File: src/rtl/ca_reg_read_seq_hd_if.sv
// Downstream group bus of the CA register read sequencer: one group of q/d digits per transfer.
interface ca_reg_read_seq_hd_if #(
    parameter int Num_bits       = 4,
    parameter int RAM_ADDR_WIDTH = 7
);
    // A transfer happens on a rising clk edge where out_valid and out_ready are both high;
    // once out_valid is high, it and every payload field hold steady until that transfer.
    logic                      out_valid;
    logic                      out_ready;
    logic [Num_bits-1:0]       out_q_plus;
    logic [Num_bits-1:0]       out_q_minus;
    logic [Num_bits-1:0]       out_d_plus;
    logic [Num_bits-1:0]       out_d_minus;
    logic [RAM_ADDR_WIDTH-1:0] out_group;

    modport master (
        output out_valid, out_q_plus, out_q_minus, out_d_plus, out_d_minus, out_group,
        input  out_ready
    );

    modport slave (
        input  out_valid, out_q_plus, out_q_minus, out_d_plus, out_d_minus, out_group,
        output out_ready
    );
endinterface

File: src/rtl/ca_reg_read_seq_hd.sv
// Read-side sequencer for the CA (q/d digit) register: issues bank reads, buffers groups in a 2-entry FIFO.
// Define CA_RD_AVAIL_CHECK_EN to gate each group read on the write-side master_cnt.
module ca_reg_read_seq_hd #(
    parameter int Num_bits       = 4,
    parameter int RAM_ADDR_WIDTH = 7
) (
    input  logic                      clk,
    input  logic                      async_clear,
    input  logic                      enable_all,
    input  logic                      start,
    input  logic [RAM_ADDR_WIDTH:0]   n_groups,
    input  logic [RAM_ADDR_WIDTH+1:0] master_cnt,
    output logic [RAM_ADDR_WIDTH-1:0] rd_addr,
    input  logic [Num_bits-1:0]       q_plus,
    input  logic [Num_bits-1:0]       q_minus,
    input  logic [Num_bits-1:0]       d_plus,
    input  logic [Num_bits-1:0]       d_minus,
    ca_reg_read_seq_hd_if.master      bus,
    output logic                      busy,
    output logic                      done,
    output logic [1:0]                fsm_state
);
    localparam int AW = RAM_ADDR_WIDTH;
    localparam logic [AW:0]   N_MAX   = {1'b1, {AW{1'b0}}};
    localparam logic [AW:0]   N_ONE   = 1;
    localparam logic [AW-1:0] GRP_ONE = 1;

    typedef enum logic [1:0] {
        ST_IDLE  = 2'd0,
        ST_RUN   = 2'd1,
        ST_DRAIN = 2'd2
    } state_t;

    typedef struct packed {
        logic [AW-1:0]       grp;
        logic [Num_bits-1:0] qp;
        logic [Num_bits-1:0] qm;
        logic [Num_bits-1:0] dp;
        logic [Num_bits-1:0] dm;
    } entry_t;

    state_t        state, state_nx;
    logic          done_nx, n_load;
    logic [AW:0]   n_lat, n_sat;
    logic [AW-1:0] grp, inflight_grp;
    logic          inflight;
    entry_t        fifo_mem [2];
    entry_t        head;
    logic          wr_ptr, rd_ptr;
    logic [1:0]    count, occ_after;
    logic          push, pop, avail, credit_ok, issue, last_issue;

`ifdef CA_RD_AVAIL_CHECK_EN
    localparam logic [AW+2:0] AVAIL_OFS = 5;
    logic [AW+2:0] need_cnt;

    // Group g needs d digits up to 4g+3 and the lagging q digits, hence master_cnt >= 4g+5.
    assign need_cnt = {1'b0, grp, 2'b00} + AVAIL_OFS;
    assign avail    = {1'b0, master_cnt} >= need_cnt;
`else
    logic unused_master_cnt;

    assign unused_master_cnt = ^master_cnt;
    assign avail             = 1'b1;
`endif

    assign bus.out_valid = (count != 2'd0);
    assign pop           = bus.out_valid & bus.out_ready;
    assign push          = inflight;
    assign n_sat         = (n_groups > N_MAX) ? N_MAX : n_groups;

    // Credit counts this cycle's pop so a steady stream can issue every cycle without overflow.
    assign occ_after  = count - {1'b0, pop};
    assign credit_ok  = ({1'b0, occ_after} + {2'b00, inflight}) < 3'd2;
    assign issue      = (state == ST_RUN) & enable_all & avail & credit_ok;
    assign last_issue = issue & ({1'b0, grp} == (n_lat - N_ONE));

    always_comb begin
        state_nx = state;
        done_nx  = 1'b0;
        n_load   = 1'b0;
        case (state)
            ST_IDLE: begin
                if (start && enable_all) begin
                    n_load   = 1'b1;
                    state_nx = (n_groups == '0) ? ST_DRAIN : ST_RUN;
                end
            end
            ST_RUN: begin
                if (last_issue) state_nx = ST_DRAIN;
            end
            ST_DRAIN: begin
                if (enable_all && !inflight && (count == {1'b0, pop})) begin
                    state_nx = ST_IDLE;
                    done_nx  = 1'b1;
                end
            end
            default: state_nx = ST_IDLE;
        endcase
    end

    always_ff @(posedge clk) begin
        if (async_clear) begin
            state        <= ST_IDLE;
            done         <= 1'b0;
            n_lat        <= '0;
            grp          <= '0;
            inflight     <= 1'b0;
            inflight_grp <= '0;
        end else begin
            state    <= state_nx;
            done     <= done_nx;
            inflight <= issue;
            if (n_load) begin
                n_lat <= n_sat;
                grp   <= '0;
            end else if (issue) begin
                grp <= grp + GRP_ONE;
            end
            if (issue) inflight_grp <= grp;
        end
    end

    // Bank data arrives the cycle after issue and is captured regardless of enable_all.
    always_ff @(posedge clk) begin
        if (async_clear) begin
            wr_ptr      <= 1'b0;
            rd_ptr      <= 1'b0;
            count       <= 2'd0;
            fifo_mem[0] <= '0;
            fifo_mem[1] <= '0;
        end else begin
            if (push) begin
                fifo_mem[wr_ptr] <= '{grp: inflight_grp, qp: q_plus, qm: q_minus,
                                      dp: d_plus, dm: d_minus};
                wr_ptr           <= ~wr_ptr;
            end
            if (pop) rd_ptr <= ~rd_ptr;
            case ({push, pop})
                2'b10:   count <= count + 2'd1;
                2'b01:   count <= count - 2'd1;
                default: count <= count;
            endcase
        end
    end

    assign head            = fifo_mem[rd_ptr];
    assign bus.out_q_plus  = bus.out_valid ? head.qp  : '0;
    assign bus.out_q_minus = bus.out_valid ? head.qm  : '0;
    assign bus.out_d_plus  = bus.out_valid ? head.dp  : '0;
    assign bus.out_d_minus = bus.out_valid ? head.dm  : '0;
    assign bus.out_group   = bus.out_valid ? head.grp : '0;

    assign rd_addr   = grp;
    assign busy      = (state != ST_IDLE);
    assign fsm_state = state;
endmodule

File: src/flat_wrapper.sv
// flat-port wrapper written by rule: the top's interface ports become plain ports
module ca_reg_read_seq_hd_flat 
#(
    parameter int Num_bits       = 4,
    parameter int RAM_ADDR_WIDTH = 7
)
  (clk, async_clear, enable_all, start, n_groups, master_cnt, rd_addr, q_plus, q_minus, d_plus, d_minus, busy, done, fsm_state, bus_out_valid, bus_out_q_plus, bus_out_q_minus, bus_out_d_plus, bus_out_d_minus, bus_out_group, bus_out_ready);
  ca_reg_read_seq_hd_if #(.Num_bits(Num_bits), .RAM_ADDR_WIDTH(RAM_ADDR_WIDTH)) bus_i ();
  input  logic clk;
  input  logic async_clear;
  input  logic enable_all;
  input  logic start;
  input  logic [RAM_ADDR_WIDTH:0] n_groups;
  input  logic [RAM_ADDR_WIDTH+1:0] master_cnt;
  output logic [RAM_ADDR_WIDTH-1:0] rd_addr;
  input  logic [Num_bits-1:0] q_plus;
  input  logic [Num_bits-1:0] q_minus;
  input  logic [Num_bits-1:0] d_plus;
  input  logic [Num_bits-1:0] d_minus;
  output logic busy;
  output logic done;
  output logic [1:0] fsm_state;
  output wire logic [$bits(bus_i.out_valid)-1:0] bus_out_valid;
  output wire logic [$bits(bus_i.out_q_plus)-1:0] bus_out_q_plus;
  output wire logic [$bits(bus_i.out_q_minus)-1:0] bus_out_q_minus;
  output wire logic [$bits(bus_i.out_d_plus)-1:0] bus_out_d_plus;
  output wire logic [$bits(bus_i.out_d_minus)-1:0] bus_out_d_minus;
  output wire logic [$bits(bus_i.out_group)-1:0] bus_out_group;
  input wire logic [$bits(bus_i.out_ready)-1:0] bus_out_ready;
  assign bus_out_valid = bus_i.out_valid;
  assign bus_out_q_plus = bus_i.out_q_plus;
  assign bus_out_q_minus = bus_i.out_q_minus;
  assign bus_out_d_plus = bus_i.out_d_plus;
  assign bus_out_d_minus = bus_i.out_d_minus;
  assign bus_out_group = bus_i.out_group;
  assign bus_i.out_ready = bus_out_ready;
  ca_reg_read_seq_hd #(.Num_bits(Num_bits), .RAM_ADDR_WIDTH(RAM_ADDR_WIDTH)) u_core (.clk(clk), .async_clear(async_clear), .enable_all(enable_all), .start(start), .n_groups(n_groups), .master_cnt(master_cnt), .rd_addr(rd_addr), .q_plus(q_plus), .q_minus(q_minus), .d_plus(d_plus), .d_minus(d_minus), .bus(bus_i), .busy(busy), .done(done), .fsm_state(fsm_state));
endmodule
File: config.mk
export PLATFORM = ihp-sg13g2
export DESIGN_NAME = ca_reg_read_seq_hd_flat
export DESIGN_NICKNAME = d
export VERILOG_FILES = /design/src/rtl/ca_reg_read_seq_hd_if.sv /design/src/rtl/ca_reg_read_seq_hd.sv /design/src/flat_wrapper.sv
export SDC_FILE = /design/constraint.sdc
export NUM_CORES = 1
export LEC_CHECK = 0
export BUFFER_PORTS_ARGS = -buffer_cell sg13g2_buf_2
export CAP_MARGIN = 20
export CORE_UTILIZATION = 45
export CTS_CLUSTER_SIZE = 5
export DETAILED_ROUTE_END_ITERATION = 12
export GPL_TIMING_DRIVEN = 0
export PLACE_DENSITY = 0.76
export SLEW_MARGIN = 20
export SYNTH_ARGS = -nofsm -noshare
export SYNTH_HDL_FRONTEND = slang
export SYNTH_SLANG_ARGS = --single-unit
File: constraint.sdc
create_clock -name clk -period 1.15 [get_ports clk]
set_input_delay 0.115 -clock clk [delete_from_list [all_inputs] [get_ports clk]]
set_output_delay 0.115 -clock clk [all_outputs]
set_load 0.02 [all_outputs]
==> results of run 1 <==
==> power groups by stage <==
| stage | clock [mW] | sequential [mW] | combinational, mW |
|---|---|---|---|
| 3_5_place_dp | 0 | 3.71 | 0.225 |
| 6_report | 1.73 | 3.68 | 0.310 |
| 4_1_cts | 1.77 | 3.67 | 0.295 |
| 5_1_grt | 1.89 | 3.68 | 0.341 |
| 2_1_floorplan | 0 | 3.71 | 0.136 |
| 3_3_place_gp | 0 | 3.71 | 0.212 |
==> area by class of cell <==
class	count	area, sq um
Buffer	19	229
Clock buffer	17	392
Clock inverter	3	16.3
Fill cell	724	5280
Inverter	40	220
Multi-Input combinational cell	267	2950
Sequential cell	77	3780
Tie cell	77	559
Timing Repair Buffer	124	1610
==> kinds of logic (layout without fill, tap and decap cells) <==
| kind of cell | Yosys count | count (layout) | synth area share |
|---|---|---|---|
| AOI/OAI and AO/OA | 73 | 73 | 0.105 |
| xor gates and xnor gates | 15 | 15 | 0.0311 |
| buffers and inverters | 62 | 203 | 0.0576 |
| DFF | 77 | 77 | 0.539 |
| muxes | 26 | 26 | 0.0677 |
| other | 1 | 77 | 0.00104 |
| and+or+nand+nor | 153 | 153 | 0.198 |
==> path summary, 6_finish.rpt <==
path	depth (start not counted)	to	startpoint	slack, ps
max	6	bus_out_q_plus[0]	flip-flop	-70
min	4	u_core.fsm_state[1]$_SDFFE_PP0P_	async_clear	60
max reg2reg	6	u_core.fsm_state[1]$_SDFFE_PP0P_	u_core.count[0]$_SDFFE_PP0P_	70
min reg2reg	2	u_core.fifo_mem[0][21]$_SDFFCE_PN0P_	u_core.fifo_mem[0][21]$_SDFFCE_PN0P_	320
==> what timing repair did <==
item / in CTS / in global routing
hold buffers: 25 / 0
setup buffers: 8 / 12
pin swaps: 14 / 14
setup endpoints to repair: 42 / 64
endpoints found under the hold margin: 40 / 0
resized for setup: 68 / 22
==> placed cells by master, fill, tap and decap left out, drive strengths merged <==
cell type / Yosys / routed
nor3: 7 / 7
tiehi: 1 / 77
a21o: 2 / 2
and3: 3 / 3
nand4: 7 / 7
nor4: 5 / 5
a21oi: 36 / 36
nand3b: 5 / 5
nand2: 39 / 39
or2: 4 / 4
xnor2: 8 / 8
nor2b: 29 / 29
nand3: 6 / 6
buf: 22 / 135
mux2: 26 / 26
dfrbpq: 77 / 77
nor2: 17 / 17
dlygate4sd3: 0 / 25
and2: 2 / 2
inv: 40 / 43
o21ai: 3 / 3
a221oi: 1 / 1
a22oi: 31 / 31
nand2b: 29 / 29
xor2: 7 / 7
==> state kept, by name, indices dropped and copies added, names as in the netlist, named ones only <==
name	count
u_core.done	1
u_core.count	2
u_core.rd_ptr	1
u_core.inflight	1
u_core.n_lat	8
u_core.fifo_mem	46
u_core.inflight_grp	7
u_core.rd_addr	7
u_core.fsm_state	2
u_core.wr_ptr	1
==> through the flow <==
step	instance area, sq um	hold WS [ps]
2_1_floorplan	7550	213
3_3_place_gp	8110	298
3_5_place_dp	8240	301
4_1_cts	9590	57.1
5_1_grt	9760	49.8
6_report	9760	64.0
==> routing by layer <==
layer   track usage  wire (microns)  vias to the layer above  part of all wire
Metal3        0.116            6030                       81              0.41
Metal2        0.207            8140                     1459              0.55
Metal4      0.00249             603                        0             0.041
Metal1            -               -                     1782                 -
Metal5            0               0                        -                 0
==> worst register-to-register path, stage by stage, from the launching register on <==
cell and delay [ps]:
dfrbpq_2 200, buf_1 70, nand2b_1 130, a21o_1 170, nor4_2 130, nand4_1 140, o21ai_1 110
==> flow_metrics.py, run 1 <==
metrics = {
    "power_and_ir_drop": {
        "pwr-share-comb": 0.054,
        "p_per_area_nw_per_um2": 586,
        "p_int_mw": 4.86,
        "p_leak_nw": 404,
        "finalPower_mw": 5.72,
        "p_seq_frac": 0.643,
        "clkPwrFrac": 0.303,
        "ir_drop_uv": 14300,
        "p_sw_frac": 0.150,
        "p_sw_uw": 856,
    },
    "cells_and_area": {
        "diodes": 0,
        "drive_above_1_share": 0.236,
        "stdcell_count": 624,
        "nNetsFinal": 661,
        "area_growth_syn_to_layout_pct": 39.5,
        "final_util": 0.649,
    },
    "route": {
        "first_pass_iters": 4,
        "vias": 3322,
        "post-route-drc-count": 0,
        "drtIter0Drc": 174,
        "ant_nets": 0,
        "wl_per_cell_microns": 23.7,
        "drt-total-wl_microns": 14800,
        "drt-vias-per-instance": 5.32,
    },
    "sta": {
        "fin_crit_ps": 1220,
        "tns_ps": -315,
        "fin_skew_ps": 3.63,
        "hold_viol": 0,
        "setup_violations": 14,
        "slew_headroom": 0.905,
        "fmax_ghz": 0.816,
        "min_period_over_period": 1.07,
        "rsz0062_at_grt": "yes",
        "tightest_slew_ps": 237,
        "slew_viol_final": 0,
        "layout_setup_ws_ps": -74.9,
        "drv_fanout": 1,
    },
    "logic_synthesis": {
        "ys_top_cells_by_count": "77 x dfrbpq_1, 40 x inv_1, 38 x nand2_1",
        "synth_area_leaders": "dfrbpq_1 54%, mux2_1 6.5%, a22oi_1 4.8%",
        "yosysMostFrequentCell": "dfrbpq_1",
        "yosys.area.top_type": "dfrbpq_1",
        "syn-mean-instance-area_sq_um": 17.2,
        "yosysSeqAreaShare": 0.539,
        "synth_cell_type_count": 33,
        "yosys.area.top_type_share": 0.539,
        "ys.flop_type": "dfrbpq_1",
        "synth_seq_cells": 77,
        "syn-cell-area_sq_um": 6990,
        "synthCells": 407,
        "yosys_warnings": 1,
    },
    "run_status": {
        "status": "finished, violations left",
        "violations": "max-fanout violations, negative setup slack",
    },
    "placed_design": {
        "io_buffers": 62,
        "post-dp-hpwl_microns": 10600,
        "dp_slack_ps": -216,
        "dp.cells": 563,
        "place_congestion": 0.537,
    },
    "clocking": {
        "cts_sinks": 77,
        "clockBufferDepth": 2,
        "htreeDepth": 4,
        "clk_pin_slew_ps": 30,
        "clock-root-buffer": "buf_4",
        "cts_inserted_buffers": 17,
        "cts_tree": "built",
        "clk_latency_ps": 330,
    },
    "critical_path": {
        "crit_buf_inv": 4,
        "max_stage_delay_ps": 190,
        "slowest_stage": "dfrbpq_2",
        "critPathTopFamily": "buffers and inverters",
        "cp-start-kind": "flip-flop",
        "criticalPathCategory": "reg2out",
        "end_kind": "output port",
        "path_common_cell": "buf_8",
        "critPathArrivalTime_ps": 1110,
        "worstPathMaxFanout": 8,
        "path_cells": "buf_8 > buf_4 > buf_8 > nand2b_1 > a21oi_2 > buf_8",
        "crit_required_ps": 1030,
    },
    "die": {
        "die_area_sq_um": 25500,
        "coreArea_sq_um": 15000,
        "die-height_microns": 160,
        "rows": 32,
        "nWellTaps": 0,
        "ios": 73,
        "start_util": 0.465,
        "die_x_microns": 160,
    },
    "global_route": {
        "grt_overflow": 0,
        "grt_pass1_vias": 3422,
        "antenna_found_initial": 0,
        "grt_max_degree": 17,
        "grt_pass1_wl_microns": 23000,
        "grt_usage": 0.0784,
    },
    "hold_path": {
        "hold_path_class": "in2reg",
    },
    "run": {
        "maxCapViolations": 0,
    },
}
No activity file was read; power rests on OpenSTA's default activity.
==> run 2, diff against run 1 <==
CELL_PAD_IN_SITES_DETAIL_PLACEMENT = 0   (was default)
CELL_PAD_IN_SITES_GLOBAL_PLACEMENT = 1   (was default)
PLACE_DENSITY = 0.9   (was 0.76)
==> flow_metrics.py, run 2 (same netlist as run 1, synthesis figures left out) <==
metrics = {
    "clocking": {
        "cts_sinks": 77,
        "clk_latency_ps": 340,
        "clockBufferDepth": 2,
        "cts_tree": "built",
        "clock-root-buffer": "buf_4",
        "clk_pin_slew_ps": 30,
        "htreeDepth": 4,
        "cts_inserted_buffers": 17,
    },
    "power_and_ir_drop": {
        "p_sw_uw": 887,
        "p_seq_frac": 0.639,
        "clkPwrFrac": 0.306,
        "finalPower_mw": 5.76,
        "p_per_area_nw_per_um2": 592,
        "p_leak_nw": 400,
        "p_int_mw": 4.87,
        "ir_drop_uv": 8810,
        "pwr-share-comb": 0.055,
        "p_sw_frac": 0.154,
    },
    "hold_path": {
        "hold_end": "u_core.fsm_state[1]$_SDFFE_PP0P_",
        "hold_start": "async_clear",
        "hold_depth": 4,
        "hold_path_class": "in2reg",
    },
    "sta": {
        "slew_headroom": 0.893,
        "slew_viol_final": 0,
        "setup_violations": 12,
        "fmax_ghz": 0.844,
        "tns_ps": -144,
        "rsz0062_at_grt": "yes",
        "min_period_over_period": 1.03,
        "fin_crit_ps": 1180,
        "tightest_slew_ps": 269,
        "fin_skew_ps": 5.12,
        "drv_fanout": 1,
        "hold_viol": 0,
        "layout_setup_ws_ps": -34.3,
    },
    "critical_path": {
        "worstPathMaxFanout": 8,
        "reg2reg_from": "u_core.wr_ptr$_SDFFE_PP0P_",
        "regToRegSetupSlack_ps": 80,
        "slowest_stage": "dfrbpq_2",
        "max_stage_delay_ps": 190,
        "path_cells": "buf_8 > buf_8 > buf_16 > nand2b_1 > a21oi_2 > buf_8",
        "r2r-end": "u_core.fifo_mem[0][12]$_SDFFCE_PN0P_",
        "critPathArrivalTime_ps": 1070,
        "cp-start-kind": "flip-flop",
        "cp.depth": 6,
        "criticalPathCategory": "reg2out",
        "crit_required_ps": 1030,
        "path_common_cell": "buf_8",
        "crit_buf_inv": 4,
        "end_kind": "output port",
        "worstRegToRegCells": 6,
        "critPathTopFamily": "buffers and inverters",
    },
    "route": {
        "drt-vias-per-instance": 5.32,
        "vias": 3321,
        "drtIter0Drc": 149,
        "first_pass_iters": 6,
        "drt-total-wl_microns": 14700,
        "wl_per_cell_microns": 23.5,
        "post-route-drc-count": 0,
        "ant_nets": 0,
    },
    "die": {
        "ios": 73,
        "rows": 32,
        "die_area_sq_um": 25500,
        "coreArea_sq_um": 15000,
        "die-height_microns": 160,
        "die_x_microns": 160,
        "nWellTaps": 0,
        "start_util": 0.465,
    },
    "cells_and_area": {
        "layout_commonest_cell": "tiehi",
        "diodes": 0,
        "nFillCells": 744,
        "area_growth_syn_to_layout_pct": 39.0,
        "largest_register_ffs": 46,
        "top_register": "u_core.fifo_mem",
        "largestRegisters": "u_core.fifo_mem: 46 flops, u_core.n_lat: 8 flops",
        "nNetsFinal": 661,
        "drive_above_1_share": 0.237,
        "final_cell_mix": "77 x tiehi, 69 x dfrbpq_1, 65 x buf_2",
    },
    "placed_design": {
        "place_congestion": 0.535,
        "io_buffers": 62,
        "post-dp-hpwl_microns": 10800,
    },
    "global_route": {
        "antenna_found_initial": 0,
        "grt_usage": 0.0804,
        "grt_pass1_vias": 3496,
        "grt_pass1_wl_microns": 23200,
        "grt_overflow": 0,
        "grt_max_degree": 17,
    },
    "run_status": {
        "status": "finished, violations left",
        "violations": "max-fanout violations, negative setup slack",
    },
    "run": {
        "maxCapViolations": 0,
    },
}
[run 2: changes by cell type in the layout (fill, tap and decap cells not counted), moves of 2 or more]
cell	change
buf_8	-7
nand2_1	-3
dfrbpq_2	+4
a21oi_2	-6
dfrbpq_1	-4
buf_16	+2
nand2_2	+3
buf_2	+4
a21oi_1	+6
[run 2: area by class of cell]
class	instances	area (sq um)	share of cell area
sequential	77	3790	0.389
multi-input combinational	267	2940	0.302
timing repair buffer	124	1560	0.160
tie	77	559	0.0575
clock buffer	17	392	0.0403
buffer	19	250	0.0258
inverter	40	220	0.0226
clock inverter	3	16.3	0.00168
[run 2: timing repair]
action,in CTS,in global routing
gates resized for setup,58,32
pin swaps,16,11
hold buffers,25,0
setup buffers,9,10
endpoints found under the setup margin,45,64
hold endpoints to repair,40,0
[run 2: power by group through the flow]
stage / Sequential, mW / Clock (mW) / Combinational [mW]
after floorplan: 3.71 / 0 / 0.136
after global placement: 3.71 / 0 / 0.214
after detailed placement: 3.71 / 0 / 0.227
after CTS: 3.67 / 1.79 / 0.299
after global routing: 3.68 / 1.91 / 0.349
final: 3.68 / 1.76 / 0.319
[run 2: worst max path at each step]
stage | startpoint | end
6_report | flip-flop | bus_out_q_plus[0]
5_1_grt | flip-flop | bus_out_q_plus[0]
4_1_cts | flip-flop | bus_out_group[5]
3_5_place_dp | async_clear | u_core.fifo_mem[1][11]$_SDFFCE_PN0P_
3_3_place_gp | u_core.count[1]$_SDFFE_PP0P_ | bus_out_d_minus[2]
2_1_floorplan | u_core.fsm_state[1]$_SDFFE_PP0P_ | u_core.n_lat[0]$_SDFFE_PP0P_
[run 2: routing by layer]
layer   wire length, microns  vias up  track usage  share of wire
Metal1                     -     1781            -              -
Metal3                  6040       58        0.118           0.41
Metal4                   239        0      0.00160          0.016
Metal2                  8410     1482        0.213           0.57
Metal5                     0        -            0              0
[run 2: worst min-delay path, stage by stage]
cell     delay [ps]
buf_2            70
nor3_1           50
a22oi_1          70
o21ai_1          50
[run 2: through the flow]
step | hold slack, ps | std cells | util | setup slack, ps | instance area (sq um)
3_5_place_dp | 303 | 563 | 0.548 | -227 | 8240
5_1_grt | 45.4 | 624 | 0.647 | -109 | 9720
2_1_floorplan | 213 | 483 | - | 91.8 | 7550
6_report | 53.2 | 624 | 0.647 | -34.3 | 9720
3_3_place_gp | 297 | 545 | 0.539 | 20.9 | 8110
4_1_cts | 43.0 | 615 | 0.631 | -36.4 | 9480
==> run 3, diff against run 2 <==
RECOVER_POWER = 25   (was default)
SETUP_SLACK_MARGIN = 0.05   (was default)
==> flow_metrics.py, run 3 (same netlist as run 1, synthesis figures left out) <==
metrics = {
    "route": {
        "drtIter0Drc": 177,
        "wl_per_cell_microns": 23.7,
        "ant_nets": 0,
        "vias": 3380,
        "first_pass_iters": 4,
        "drt-vias-per-instance": 5.36,
        "post-route-drc-count": 0,
        "drt-total-wl_microns": 15000,
    },
    "cells_and_area": {
        "drive_above_1_share": 0.252,
        "diodes": 0,
        "stdcell_count": 631,
        "layout_commonest_cell": "tiehi",
        "final_util": 0.667,
        "largest_register_ffs": 46,
        "top_register": "u_core.fifo_mem",
        "nNetsFinal": 668,
        "largestRegisters": "u_core.fifo_mem: 46 flops, u_core.n_lat: 8 flops",
        "final_cell_mix": "77 x tiehi, 71 x dfrbpq_1, 54 x buf_2",
        "area_growth_syn_to_layout_pct": 43.4,
    },
    "sta": {
        "tightest_slew_ps": 243,
        "fmax_ghz": 0.847,
        "holdWs_ps": 67.1,
        "layout_setup_ws_ps": -31.2,
        "slew_headroom": 0.903,
        "fin_crit_ps": 1180,
        "slew_viol_final": 0,
        "drv_fanout": 1,
        "fin_skew_ps": 9.56,
        "hold_viol": 0,
        "min_period_over_period": 1.03,
        "rsz0062_at_grt": "yes",
        "setup_violations": 12,
    },
    "clocking": {
        "cts_sinks": 77,
        "cts_inserted_buffers": 17,
        "clk_pin_slew_ps": 30,
        "cts_tree": "built",
        "clk_latency_ps": 340,
        "clockBufferDepth": 2,
        "clock-root-buffer": "buf_4",
        "htreeDepth": 4,
    },
    "placed_design": {
        "post-dp-hpwl_microns": 10800,
        "place_congestion": 0.535,
        "io_buffers": 62,
        "dp.cells": 563,
    },
    "critical_path": {
        "cp-start-kind": "flip-flop",
        "worstPathMaxFanout": 8,
        "crit_required_ps": 1030,
        "criticalPathCategory": "reg2out",
        "end_kind": "output port",
        "critPathArrivalTime_ps": 1070,
    },
    "power_and_ir_drop": {
        "p_per_area_nw_per_um2": 575,
        "ir_drop_uv": 8170,
        "p_leak_nw": 390,
    },
    "global_route": {
        "antenna_found_initial": 0,
        "grt.busiest_layer": "Metal2",
        "grt_max_degree": 17,
        "grt_overflow": 0,
        "grtUsagemetal2": 0.221,
        "grt_usage": 0.0820,
        "grt_pass1_wl_microns": 23800,
        "use_metal3": 0.119,
        "use_metal4": 0.000533,
        "grt_pass1_vias": 3563,
    },
    "die": {
        "coreArea_sq_um": 15000,
        "ios": 73,
        "nWellTaps": 0,
        "die_area_sq_um": 25500,
        "die_x_microns": 160,
        "rows": 32,
        "start_util": 0.465,
        "die-height_microns": 160,
    },
    "run": {
        "maxCapViolations": 0,
    },
    "run_status": {
        "violations": "max-fanout violations, negative setup slack",
        "status": "finished, violations left",
    },
    "hold_path": {
        "hold_path_class": "in2reg",
    },
}
==> run 3: changes by cell type in the layout (fill, tap and decap cells not counted), moves of 2 or more <==
cell / before / now
a21oi_1: 20 / 8
a21oi_2: 16 / 28
buf_1: 31 / 37
buf_2: 65 / 54
buf_8: 32 / 45
dfrbpq_1: 69 / 71
dfrbpq_2: 8 / 6
==> run 3: layer usage <==
layer | vias up | routed length [microns]
Metal4 | 5 | 255
Metal5 | - | 14
Metal1 | 1800 | -
Metal3 | 75 | 6080
Metal2 | 1500 | 8610
==> run 3: repair_timing <==
action / 4_1_cts / 5_1_grt
hold buffers: 25 / 0
endpoints found under the setup margin: 63 / 80
endpoints found under the hold margin: 40 / 0
pin swaps: 22 / 27
setup buffers: 16 / 9
resized for setup: 82 / 40
==> run 3: critical path: stages (launching register included) <==
cell      delay (ps)
dfrbpq_2         190
buf_8             90
buf_8             80
buf_8             80
nand2b_1         100
a21oi_2           90
buf_8             90
==> run 3: stage by stage <==
| step | setup TNS, ps | area [sq um] | power (mW) | setup slack (ps) |
|---|---|---|---|---|
| global placement | 0 | 8110 | 3.93 | 20.9 |
| finish | -200 | 10000 | 5.77 | -31.2 |
| global route | -3050 | 10000 | 5.93 | -84.7 |
| CTS | -405 | 9760 | 5.77 | -38.0 |
| detailed placement | -7200 | 8240 | 3.94 | -227 |
| floorplan | 0 | 7550 | 3.85 | 91.8 |
==> run 3: where the power goes <==
| group | switching [mW] | total, mW | internal [mW] |
|---|---|---|---|
| combinational | 0.167 | 0.327 | 0.160 |
| sequential | 0.0168 | 3.68 | 3.66 |
| clock | 0.708 | 1.76 | 1.06 |
==> run 3: cell type report <==
| class | count | area, sq um |
|---|---|---|
| fillers | 714 | 5010 |
| flip-flops and latches | 77 | 3780 |
| multi-input cells | 267 | 3010 |
| repair buffers | 130 | 1760 |
| tie cells | 77 | 559 |
| clock buffers | 17 | 392 |
| plain buffers | 20 | 285 |
| inverters | 40 | 218 |
| clock inverters | 3 | 16.3 |
==> run 3: final timing paths <==
path	depth (start not counted)	slack [ps]	startpoint	endpoint
worst max-delay path	6	-30	flip-flop	bus_out_q_plus[1]
worst min-delay path	3	70	n_groups[7]	u_core.n_lat[7]$_SDFFE_PP0P_
worst max register to register	8	20	u_core.count[1]$_SDFFE_PP0P_	u_core.inflight_grp[2]$_SDFFE_PP0P_
worst min register to register	2	320	u_core.inflight_grp[5]$_SDFFE_PP0P_	u_core.inflight_grp[5]$_SDFFE_PP0P_
